===== src/rtl/hazard_pkg.sv =====
// Shared types and constants for the issue-side hazard controller.
// Optional multiplier scoreboard is enabled by HAZ_MUL_SCOREBOARD_EN.
package hazard_pkg;

  typedef enum logic {
    S_IDLE = 1'b0,
    S_BUSY = 1'b1
  } state_e;

  localparam logic [4:0] REG_ZERO    = 5'd0;
  localparam int         MUL_LAT_DEF = 4;
  localparam int         CNT_W_DEF   = 3;

  // Source/destination match that ignores the hardwired zero register.
  function automatic logic reg_match(
    input logic [4:0] a,
    input logic [4:0] b
  );
    return (a != REG_ZERO) && (a == b);
  endfunction

endpackage


===== src/rtl/hazard_scoreboard_mul_tracker.sv =====
// One-entry scoreboard for the non-pipelined multiplier.
// Tracks destination, remaining latency and wrong-path kill.
module mul_tracker
  import hazard_pkg::*;
#(
  parameter int MUL_LAT = MUL_LAT_DEF,
  parameter int CNT_W   = CNT_W_DEF
) (
  input  logic       clk_i,
  input  logic       rst_i,
  input  logic       issue_i,
  input  logic [4:0] rd_i,
  input  logic       branch_i,
  output logic       busy_o,
  output logic       last_o,
  output logic [4:0] pend_rd_o,
  output logic       done_o,
  output logic       kill_o
);

  state_e           state_q, state_d;
  logic [4:0]       pend_rd_q, pend_rd_d;
  logic [CNT_W-1:0] cnt_q, cnt_d;
  logic             age_q, age_d;

  // A branch in its first busy cycle means the multiply was fetched
  // on the wrong path; an older multiply is left to complete.
  assign busy_o    = (state_q == S_BUSY);
  assign last_o    = busy_o && (cnt_q == '0);
  assign kill_o    = busy_o && age_q && branch_i;
  assign done_o    = last_o && !kill_o;
  assign pend_rd_o = pend_rd_q;

  // Next-state: issue loads the entry, busy counts down to writeback.
  always_comb begin
    state_d   = state_q;
    pend_rd_d = pend_rd_q;
    cnt_d     = cnt_q;
    age_d     = age_q;
    unique case (state_q)
      S_IDLE: begin
        if (issue_i) begin
          state_d   = S_BUSY;
          pend_rd_d = rd_i;
          cnt_d     = CNT_W'(MUL_LAT - 1);
          age_d     = 1'b1;
        end
      end
      S_BUSY: begin
        age_d = 1'b0;
        if (kill_o || last_o) begin
          state_d = S_IDLE;
          cnt_d   = '0;
        end else begin
          cnt_d = cnt_q - 1'b1;
        end
      end
      default: state_d = S_IDLE;
    endcase
  end

  // State registers with synchronous reset.
  always_ff @(posedge clk_i) begin
    if (rst_i) begin
      state_q   <= S_IDLE;
      pend_rd_q <= REG_ZERO;
      cnt_q     <= '0;
      age_q     <= 1'b0;
    end else begin
      state_q   <= state_d;
      pend_rd_q <= pend_rd_d;
      cnt_q     <= cnt_d;
      age_q     <= age_d;
    end
  end

endmodule


===== src/rtl/hazard_scoreboard.sv =====
// IF/ID hazard controller: load-use, branch flush, multiplier scoreboard.
// Scoreboard logic present only when HAZ_MUL_SCOREBOARD_EN is defined.
module hazard_scoreboard
  import hazard_pkg::*;
#(
  parameter int MUL_LAT = MUL_LAT_DEF,
  parameter int CNT_W   = CNT_W_DEF
) (
  input  logic       clk_i,
  input  logic       rst_i,
  input  logic [4:0] IF_ID_rs,
  input  logic [4:0] IF_ID_rt,
  input  logic [4:0] IF_ID_rd,
  input  logic       IF_ID_regwrite,
  input  logic       IF_ID_is_mul,
  input  logic       ID_EX_memread,
  input  logic [4:0] ID_EX_rt,
  input  logic       branch_taken_i,
  output logic       pc_write_o,
  output logic       if_id_write_o,
  output logic       if_flush_o,
  output logic       id_flush_o,
  output logic       ex_flush_o,
  output logic       mul_issue_o,
  output logic       mul_busy_o,
  output logic       mul_kill_o,
  output logic       mul_done_o
);

  logic load_use;
  logic sb_hit;
  logic stall;

  assign load_use = ID_EX_memread &&
                    (reg_match(ID_EX_rt, IF_ID_rs) ||
                     reg_match(ID_EX_rt, IF_ID_rt));

`ifdef HAZ_MUL_SCOREBOARD_EN
  logic       busy;
  logic       last;
  logic [4:0] pend_rd;
  logic       raw;
  logic       waw;
  logic       structural;

  mul_tracker #(
    .MUL_LAT (MUL_LAT),
    .CNT_W   (CNT_W)
  ) u_trk (
    .clk_i     (clk_i),
    .rst_i     (rst_i),
    .issue_i   (mul_issue_o),
    .rd_i      (IF_ID_rd),
    .branch_i  (branch_taken_i),
    .busy_o    (busy),
    .last_o    (last),
    .pend_rd_o (pend_rd),
    .done_o    (mul_done_o),
    .kill_o    (mul_kill_o)
  );

  // Result is written through the register file in the done cycle, so
  // data hazards clear there; the unit itself is still occupied.
  assign raw = busy && !last &&
               (reg_match(pend_rd, IF_ID_rs) ||
                reg_match(pend_rd, IF_ID_rt));
  assign waw = busy && !last && IF_ID_regwrite &&
               reg_match(pend_rd, IF_ID_rd);
  assign structural = busy && IF_ID_is_mul;
  assign sb_hit     = raw || waw || structural;

  assign mul_busy_o  = busy;
  assign mul_issue_o = IF_ID_is_mul && !stall &&
                       !branch_taken_i && !busy;
`else
  logic unused_ok;

  assign unused_ok   = ^{clk_i, rst_i, IF_ID_rd,
                         IF_ID_regwrite, IF_ID_is_mul};
  assign sb_hit      = 1'b0;
  assign mul_issue_o = 1'b0;
  assign mul_busy_o  = 1'b0;
  assign mul_kill_o  = 1'b0;
  assign mul_done_o  = 1'b0;
`endif

  assign stall = (load_use || sb_hit) && !branch_taken_i;

  // Pipeline controls: taken branch overrides any stall.
  always_comb begin
    pc_write_o    = 1'b1;
    if_id_write_o = 1'b1;
    if_flush_o    = 1'b0;
    id_flush_o    = 1'b0;
    ex_flush_o    = 1'b0;
    unique case (1'b1)
      branch_taken_i: begin
        if_flush_o = 1'b1;
        id_flush_o = 1'b1;
        ex_flush_o = 1'b1;
      end
      stall: begin
        pc_write_o    = 1'b0;
        if_id_write_o = 1'b0;
        id_flush_o    = 1'b1;
      end
      default: ;
    endcase
  end

endmodule


===== config.mk =====
export PLATFORM = ihp-sg13g2
export DESIGN_NAME = hazard_scoreboard
export DESIGN_NICKNAME = d
export VERILOG_FILES = /design/src/rtl/hazard_pkg.sv /design/src/rtl/hazard_scoreboard_mul_tracker.sv /design/src/rtl/hazard_scoreboard.sv
export SDC_FILE = /design/constraint.sdc
export NUM_CORES = 1
export LEC_CHECK = 0
export BUFFER_PORTS_ARGS = -buffer_cell sg13g2_buf_2
export CELL_PAD_IN_SITES_DETAIL_PLACEMENT = 1
export CELL_PAD_IN_SITES_GLOBAL_PLACEMENT = 1
export CORE_AREA = 18 18 81 84
export DETAILED_ROUTE_END_ITERATION = 7
export DIE_AREA = 0 0 99 102
export GPL_TIMING_DRIVEN = 0
export PLACE_DENSITY = 0.45
export SYNTH_ARGS = -nofsm -noshare
export SYNTH_HDL_FRONTEND = slang
export SYNTH_SLANG_ARGS = --single-unit

===== constraint.sdc =====
create_clock -name vclk -period 0.9
set_input_delay 0.09 -clock vclk [all_inputs]
set_output_delay 0.09 -clock vclk [all_outputs]
set_load 0.02 [all_outputs]

==> flow_summary_export.csv, run 1 <==
group,metric,value,unit
detailed_routing,ant_nets,0,
grt,grt_pass1_vias,278,
timing,slew_headroom,95.31,%
die,core_area,0.004010,sq mm
die,n_tap_cell,0,
power_and_ir_drop,power_leader,"combinational logic",
timing,clock.fmax,1.129,GHz
die,initial_core_util,7.783,%
setup_path,critPathBufInv,3,
detailed_routing,dr_wl_metal3,670,um
hold_path,worstHoldPathCells,3,
detailed_routing,metal2Wirelength,669,um
synth,synth_common_cells,"10 x xor2_1, 7 x buf_1, 2 x nor2_1, 2 x nor3_2, 2 x o21ai_1",
synth,syn_avg_cell_area,11.15,sq um
timing,grt_setup_unrepaired,"yes",
setup_path,path_max_fanout,3,
die,dieHeight,102,um
setup_path,max_stage_delay,0.16,ns
timing,period_minus_slack,0.8860,ns
die,ios,35,
timing,drv_slew,0,
synth,syn_area,312.1,sq um
setup_path,path_cells,"buf_16, xor2_1, nor3_2, a22oi_1, or3_1, buf_2, buf_8",
setup_path,endpoint_kind,"primary output",
cells_and_area,seq_cell_count,0,
timing,fin_crit_sh,98.45,%
detailed_routing,dr_wl_metal4,0,um
synth,syn_inst,28,
placement,place_ws,-0.01146,ns
power_and_ir_drop,comb_power,120,uW
power_and_ir_drop,power_frac_seq,0,%
die,die_width,99,um
cells_and_area,antenna_cells,0,
power_and_ir_drop,p_sw,46.57,uW
cells_and_area,final_nets,83,
outcome,status,"finished clean",
power_and_ir_drop,power_density,175.9,mW/mm^2
timing,drv_fanout,0,
timing,holdWs,0.4061,ns
power_and_ir_drop,p_int,72.92,uW
timing,tns,0,ns
power_and_ir_drop,cellLeakagePower,206.5,nW
timing,worst_slew_pin_slew,0.1176,ns
grt,grt_max_degree,5,
detailed_routing,drt_iter0_markers,18,
detailed_routing,drt-wirelength-per-cell,24.35,um
setup_path,worst-endpoint-arrival,0.80,ns
die,die-area,0.01010,sq mm
synth,yosys.cell_types.count,10,
detailed_routing,drc_errors,0,
synth,synth_top_area_share,46.52,%
synth,synth_area_leader_cell,"xor2_1",
detailed_routing,dr_total_vias,222,
grt,grt_pass1_wl,1972,um
setup_path,cp_slowest_cell,"or3_1",
cells_and_area,post-route-cell-area,680.4,sq um
hold_path,min_path_type,"in -> out",
power_and_ir_drop,power,119.7,uW
placement,port_buffers,22,
setup_path,worstSetupStartpointType,"input port",
cells_and_area,seq_area,0,sq um
synth,synth_warnings,0,
timing,hold_violations,0,
grt,grt_overflow_total,0,
grt,antenna_found_initial,0,
setup_path,crit_type,"in -> out",
cells_and_area,areaGrowthSynthToFinish,118.0,%
placement,dpl-instance-area,533.4,sq um
timing,worst_slack,0.01397,ns
cells_and_area,final_cells,55,
detailed_routing,viasPerCell,4.036,
power_and_ir_drop,p_seq,0,uW
hold_path,hp-start,"branch_taken_i",
placement,dpl.hpwl,1179,um
detailed_routing,top_layer_used,"Metal3",
setup_path,crit_required,0.81,ns
cells_and_area,multi_input_area,248.6,sq um
cells_and_area,nClkBuffers,0,
power_and_ir_drop,share_comb_of_total_power,99.8,%
synth,synth.area.top_cells,"xor2_1 47%, buf_1 16%, nor3_2 10%, o21ai_1 5.8%, nor2_1 4.7%",
synth,yosysMostFrequentCell,"xor2_1",
grt,grt_use_total,1.783,%
cells_and_area,drive_gt1_share,45.45,%
power_and_ir_drop,ir_worst_vdd,0.5068,mV
synth,yosysSeqAreaShare,0,%
power_and_ir_drop,switching_share,38.91,%
cells_and_area,fin_util,16.97,%
timing,setup_viol,0,
detailed_routing,routed_wl,1339,um
placement,gp_congestion,0.4889,
setup_path,cpLargestDelayFamily,"simple AND/OR/NAND/NOR gates",
placement,dp_cells,53,
hold_path,whs_endpoint,"ex_flush_o",
die,row_count,17,
detailed_routing,firstDrtPassIters,2,
flow_run,drv_cap,0,
cells_and_area,fillers,327,
how the worst max path moves through the flow:
stage | start | endpoint | depth (start not counted)
after global routing | ID_EX_rt[3] | id_flush_o | 7
after CTS | IF_ID_rs[1] | pc_write_o | 7
final | ID_EX_rt[3] | pc_write_o | 7
after detailed placement | ID_EX_rt[3] | pc_write_o | 7
after global placement | ID_EX_rt[3] | pc_write_o | 7
after floorplan | ID_EX_rt[3] | pc_write_o | 5
kinds of logic (layout without fill, tap and decap cells):
group           after synthesis  after routing  share of synthesized area [%]
compound gates                3              3                          9.291
xor+xnor                     10             10                          46.52
buf+inv                       8             32                          18.03
other cells                   1              4                          2.326
simple gates                  6              6                          23.84
metal layers:
| metal | GRT usage [%] | up-vias |
|---|---|---|
| Metal5 | 0 | - |
| Metal4 | 0 | 0 |
| Metal3 | 3.233 | 0 |
| Metal2 | 3.949 | 88 |
| Metal1 | - | 134 |
timing repair:
action,4_1_cts,5_1_grt
resized for setup,7,2
pin swaps,7,4
endpoints found under the setup margin,1,3
setup buffers,1,1
hold buffers,0,0
power by group through the flow:
stage | logic (mW) | registers [mW] | clock network, mW
after floorplan | 0.0492 | 0 | 0
after global placement | 0.0914 | 0 | 0
after detailed placement | 0.0923 | 0 | 0
after CTS | 0.111 | 0 | 0
after global routing | 0.130 | 0 | 0
cell usage in the layout, fill, tap and decap left out, drive strengths merged:
cell   count
or3        1
xor2      10
inv        1
nor3       2
buf       31
or4        1
tielo      4
nor2       2
a22oi      1
o21ai      2
final cells by class:
| class | count | area share [%] |
|---|---|---|
| tie cells | 4 | 4.267 |
| plain buffers | 7 | 7.733 |
| repair buffers | 24 | 50.67 |
| multi-input cells | 19 | 36.53 |
| inverters | 1 | 0.8000 |
Note: power is estimated with default switching activity, not from simulation.
==> inputs of run 2 (changes only) <==
--- a/config.mk
+++ b/config.mk
@@ -6,6 +6,7 @@
 export NUM_CORES = 1
 export LEC_CHECK = 0
 export BUFFER_PORTS_ARGS = -buffer_cell sg13g2_buf_2
+export CAP_MARGIN = 15
 export CELL_PAD_IN_SITES_DETAIL_PLACEMENT = 1
 export CELL_PAD_IN_SITES_GLOBAL_PLACEMENT = 1
 export CORE_AREA = 18 18 81 84
@@ -13,6 +14,7 @@
 export DIE_AREA = 0 0 99 102
 export GPL_TIMING_DRIVEN = 0
 export PLACE_DENSITY = 0.45
+export RECOVER_POWER = 100
 export SYNTH_ARGS = -nofsm -noshare
 export SYNTH_HDL_FRONTEND = slang
 export SYNTH_SLANG_ARGS = --single-unit
==> flow_summary_export.csv, run 2 (synthesis results as in run 1) <==
group,metric,value,unit
outcome,status,"finished clean",
power_and_ir_drop,power_leader,"combinational logic",
power_and_ir_drop,power_density,175.5,mW/mm^2
power_and_ir_drop,share_comb_of_total_power,99.8,%
cells_and_area,post-route-cell-area,676.8,sq um
detailed_routing,drt_iter0_markers,16,
placement,gp_congestion,0.4889,
timing,drv_slew,0,
grt,grt_pass1_wl,1972,um
setup_path,crit_path_start,"ID_EX_rt[3]",
cells_and_area,seq_area,0,sq um
hold_path,min_path_type,"in -> out",
timing,slew_headroom,95.31,%
timing,fin_crit_sh,98.48,%
power_and_ir_drop,cellLeakagePower,206.4,nW
power_and_ir_drop,p_int,72.04,uW
power_and_ir_drop,ir_worst_vdd,0.5065,mV
timing,worst_slew_pin_slew,0.1176,ns
setup_path,endpoint_kind,"primary output",
detailed_routing,drc_errors,0,
setup_path,path_max_fanout,3,
power_and_ir_drop,switching_share,39.16,%
detailed_routing,ant_nets,0,
timing,grt_setup_unrepaired,"yes",
detailed_routing,firstDrtPassIters,2,
setup_path,worstSetupStartpointType,"input port",
timing,period_minus_slack,0.8863,ns
timing,drv_fanout,0,
die,n_tap_cell,0,
power_and_ir_drop,p_seq,0,uW
placement,dpl.hpwl,1179,um
grt,grt_overflow_total,0,
die,die-area,0.01010,sq mm
setup_path,worst-endpoint-arrival,0.80,ns
cells_and_area,layout_commonest_cell,"buf_2",
timing,clock.fmax,1.128,GHz
die,initial_core_util,7.783,%
setup_path,crit_type,"in -> out",
power_and_ir_drop,comb_power,119,uW
grt,grt_use_total,1.783,%
die,die_width,99,um
placement,dpl-instance-area,533.4,sq um
setup_path,crit_required,0.81,ns
timing,setup_viol,0,
cells_and_area,seq_cell_count,0,
cells_and_area,drive_gt1_share,41.82,%
timing,holdWs,0.4160,ns
cells_and_area,fillers,328,
power_and_ir_drop,power_frac_seq,0,%
flow_run,drv_cap,0,
cells_and_area,antenna_cells,0,
detailed_routing,viasPerCell,4.036,
placement,port_buffers,22,
grt,antenna_found_initial,0,
cells_and_area,nClkBuffers,0,
cells_and_area,most-common-layout-cells,"15 x buf_2, 10 x xor2_1, 10 x buf_1",
detailed_routing,drt-wirelength-per-cell,24.25,um
die,row_count,17,
die,dieHeight,102,um
detailed_routing,dr_total_vias,222,
timing,hold_violations,0,
power_and_ir_drop,p_sw,46.50,uW
die,core_area,0.004010,sq mm
cells_and_area,final_nets,83,
grt,grt_max_degree,5,
setup_path,critPathCapture,"pc_write_o",
detailed_routing,routed_wl,1334,um
grt,grt_pass1_vias,278,
cells_and_area,areaGrowthSynthToFinish,116.9,%
die,ios,35,
## run 2: routing by layer
layer	global-route usage [%]	wire [um]	vias to the layer above
Metal4	0	0	0
Metal1	-	-	134
Metal3	3.233	669	0
Metal2	3.949	664	88
Metal5	0	0	-
## run 2: critical path: stages
cell and delay, ns:
buf_16 0.06, xor2_1 0.11, nor3_2 0.11, a22oi_1 0.11
or3_1 0.16, buf_2 0.09, buf_8 0.08
## run 2: timing repair
| action | in CTS | in global routing |
|---|---|---|
| hold buffers | 0 | 0 |
| gates cloned | 0 | 0 |
| pin swaps | 7 | 4 |
| gates resized for setup | 7 | 2 |
| setup buffers | 1 | 1 |
| setup endpoints to repair | 1 | 3 |
## run 2: final cells by class
type | count | area (sq um) | share of cell area, %
plain buffers | 7 | 52.62 | 7.775
inverters | 1 | 5.443 | 0.8043
multi-input cells | 19 | 248.6 | 36.73
tie cells | 4 | 29.03 | 4.290
repair buffers | 24 | 341.1 | 50.40
## run 2: how the worst min path moves through the flow
stage                         startpoint    endpoint  slack (ns)  cells after the start
after floorplan           branch_taken_i  ex_flush_o        0.27                      1
after global placement    branch_taken_i  ex_flush_o        0.40                      3
after detailed placement  branch_taken_i  ex_flush_o        0.41                      3
after CTS                 branch_taken_i  ex_flush_o        0.41                      3
after global routing      branch_taken_i  ex_flush_o        0.44                      3
final                     branch_taken_i  id_flush_o        0.42                      4
## run 2: through the flow
stage | setup slack (ns) | utilization [%] | cells | power, mW | TNS [ns]
finish | 0.01371 | 16.88 | 55 | 0.1187 | 0
global route | -0.05795 | 16.88 | 55 | 0.1290 | -0.1056
CTS | -0.002749 | 15.88 | 54 | 0.1110 | -0.002749
detailed placement | -0.01146 | 13.30 | 53 | 0.09234 | -0.01146
global placement | 0.002132 | 13.30 | 53 | 0.09137 | 0
floorplan | 0.1223 | - | 31 | 0.04924 | 0
## run 2: power by group through the flow
| stage | clock [mW] | combinational (mW) | sequential (mW) |
|---|---|---|---|
| after global routing | 0 | 0.129 | 0 |
| after global placement | 0 | 0.0914 | 0 |
| after CTS | 0 | 0.111 | 0 |
| after floorplan | 0 | 0.0492 | 0 |
| after detailed placement | 0 | 0.0923 | 0 |
==> inputs of run 3 (changes only) <==
--- a/config.mk
+++ b/config.mk
@@ -5,7 +5,8 @@
 export SDC_FILE = /design/constraint.sdc
 export NUM_CORES = 1
 export LEC_CHECK = 0
-export BUFFER_PORTS_ARGS = -buffer_cell sg13g2_buf_2
+export ABC_AREA = 0
+export BUFFER_PORTS_ARGS = -buffer_cell sg13g2_buf_4
 export CAP_MARGIN = 15
 export CELL_PAD_IN_SITES_DETAIL_PLACEMENT = 1
 export CELL_PAD_IN_SITES_GLOBAL_PLACEMENT = 1
@@ -17,4 +18,5 @@
 export RECOVER_POWER = 100
 export SYNTH_ARGS = -nofsm -noshare
 export SYNTH_HDL_FRONTEND = slang
+export SYNTH_HIERARCHICAL = 1
 export SYNTH_SLANG_ARGS = --single-unit
==> flow_summary_export.csv, run 3 <==
group,metric,value,unit
synth,synth.area.top_cells,"xor2_1 47%, buf_1 16%, nor3_2 10%, o21ai_1 5.8%, nor2_1 4.7%",
die,dieHeight,102,um
grt,antenna_found_initial,0,
clock_network,holdBufCountCts,0,
power_and_ir_drop,cellLeakagePower,207.4,nW
detailed_routing,dr_total_vias,219,
setup_path,crit_required,0.81,ns
synth,syn_avg_cell_area,11.15,sq um
timing,drv_slew,0,
synth,yosysSeqAreaShare,0,%
cells_and_area,seq_cell_count,0,
detailed_routing,firstDrtPassIters,2,
placement,gp_congestion,0.4918,
cells_and_area,areaGrowthSynthToFinish,113.4,%
hold_path,hp-start,"branch_taken_i",
cells_and_area,nClkBuffers,0,
placement,port_buffers,22,
timing,grt_setup_unrepaired,"yes",
synth,synth_area_leader_cell,"xor2_1",
timing,hold_violations,0,
hold_path,min_path_type,"in -> out",
setup_path,crit_type,"in -> out",
power_and_ir_drop,p_sw,45.46,uW
synth,syn_area,312.1,sq um
synth,synth_top_area_share,46.52,%
grt,grt_use_total,1.637,%
power_and_ir_drop,ir_worst_vdd,0.2813,mV
detailed_routing,drt-wirelength-per-cell,23.43,um
power_and_ir_drop,share_comb_of_total_power,99.8,%
power_and_ir_drop,switching_share,39.15,%
die,ios,35,
detailed_routing,drc_errors,0,
timing,clock.fmax,1.163,GHz
outcome,status,"finished clean",
die,die-area,0.01010,sq mm
cells_and_area,fillers,320,
detailed_routing,drt_iter0_markers,12,
setup_path,max_stage_delay,0.20,ns
synth,synth_warnings,2,
timing,period_minus_slack,0.8602,ns
cells_and_area,drive_gt1_share,41.51,%
setup_path,endpoint_kind,"primary output",
clock_network,cts_repair_resize_count,0,
detailed_routing,routed_wl,1242,um
timing,fin_crit_sh,95.57,%
placement,dpl.hpwl,1204,um
setup_path,path_cells,"buf_4, or4_1, o21ai_1, or3_1, buf_1, buf_4",
cells_and_area,final_nets,81,
power_and_ir_drop,power_density,174.4,mW/mm^2
setup_path,cp.depth,6,
die,row_count,17,
cells_and_area,most-common-layout-cells,"17 x buf_4, 10 x xor2_1, 9 x buf_1",
timing,slew_headroom,95.56,%
power_and_ir_drop,power_leader,"combinational logic",
setup_path,worstSetupStartpointType,"input port",
detailed_routing,viasPerCell,4.132,
synth,synth_common_cells,"10 x xor2_1, 7 x buf_1, 2 x nor2_1, 2 x nor3_2, 2 x o21ai_1",
cells_and_area,layout_commonest_cell,"buf_4",
timing,drv_fanout,0,
flow_run,drv_cap,0,
power_and_ir_drop,p_int,70.47,uW
die,n_tap_cell,0,
timing,holdWs,0.4155,ns
setup_path,worst-endpoint-arrival,0.77,ns
timing,setup_viol,0,
power_and_ir_drop,comb_power,116,uW
hold_path,worstHoldPathCells,3,
die,initial_core_util,7.783,%
hold_path,whs_endpoint,"ex_flush_o",
die,die_width,99,um
grt,grt_max_degree,5,
setup_path,cpMostUsedCell,"buf_4",
setup_path,cp_slowest_cell,"or4_1",
synth,syn_inst,28,
timing,worst_slew_pin_slew,0.1113,ns
cells_and_area,seq_area,0,sq um
setup_path,path_max_fanout,3,
setup_path,cpLargestDelayFamily,"simple AND/OR/NAND/NOR gates",
power_and_ir_drop,p_seq,0,uW
detailed_routing,ant_nets,0,
cells_and_area,antenna_cells,0,
synth,yosys.cell_types.count,10,
power_and_ir_drop,power_frac_seq,0,%
die,core_area,0.004010,sq mm
setup_path,critPathBufInv,3,
synth,yosysMostFrequentCell,"xor2_1",
grt,grt_pass1_wl,1800,um
cells_and_area,fin_util,16.61,%
grt,grt_pass1_vias,254,
grt,grt_overflow_total,0,
clock_network,cts_setup_buffers,0,
==> run 3: cell counts after synthesis <==
Identical to the previous run, type by type.
==> run 3: area by class of cell <==
class | instances | area, sq um | area share, %
multi-input cells | 19 | 248.6 | 37.33
tie cells | 4 | 29.03 | 4.360
inverters | 1 | 5.443 | 0.8174
repair buffers | 22 | 332.0 | 49.86
plain buffers | 7 | 50.80 | 7.629
==> run 3: tightest hold or removal path, delay by kind of cell <==
family | cells | cell delay [ns]
buffers and inverters | 3 | 0.23
==> run 3: how the worst max path moves through the flow <==
stage / startpoint / to / slack [ns]
4_1_cts: ID_EX_rt[2] / pc_write_o / 0.006
5_1_grt: ID_EX_rt[4] / pc_write_o / -0.04
2_1_floorplan: ID_EX_rt[3] / pc_write_o / 0.12
6_report: ID_EX_rt[4] / pc_write_o / 0.04
3_5_place_dp: ID_EX_rt[2] / pc_write_o / 0.01
3_3_place_gp: ID_EX_rt[2] / pc_write_o / 0.02
==> run 3: power by group through the flow <==
stage	combinational [mW]	sequential [mW]	clock [mW]
2_1_floorplan	0.0492	0	0
3_3_place_gp	0.112	0	0
3_5_place_dp	0.113	0	0
4_1_cts	0.114	0	0
5_1_grt	0.125	0	0
==> run 3: through the flow <==
stage / cell area (sq um) / power, mW / worst slack (ns) / cells / TNS (ns)
floorplan: 333.9 / 0.04924 / 0.1223 / 31 / 0
global placement: 653.2 / 0.1122 / 0.02100 / 53 / 0
detailed placement: 653.2 / 0.1132 / 0.01047 / 53 / 0
CTS: 653.2 / 0.1138 / 0.005994 / 53 / 0
global route: 665.9 / 0.1251 / -0.03702 / 53 / -0.03702
finish: 665.9 / 0.1161 / 0.03984 / 53 / 0
==> run 3: routing by layer <==
metal   track usage [%]  wire length (um)  vias up
Metal3            3.159               673        0
Metal4                0                 0        0
Metal2            3.385               568       88
Metal5                0                 0        -
Metal1                -                 -      131
==> run 3: cell families (layout without fill, tap and decap cells) <==
logic type / count (synthesis) / after routing / synth area share [%]
XOR/XNOR: 10 / 10 / 46.52
AND/OR/NAND/NOR: 6 / 6 / 23.84
buffers and inverters: 8 / 30 / 18.03
AO/OA/AOI/OAI: 3 / 3 / 9.291
other: 1 / 4 / 2.326
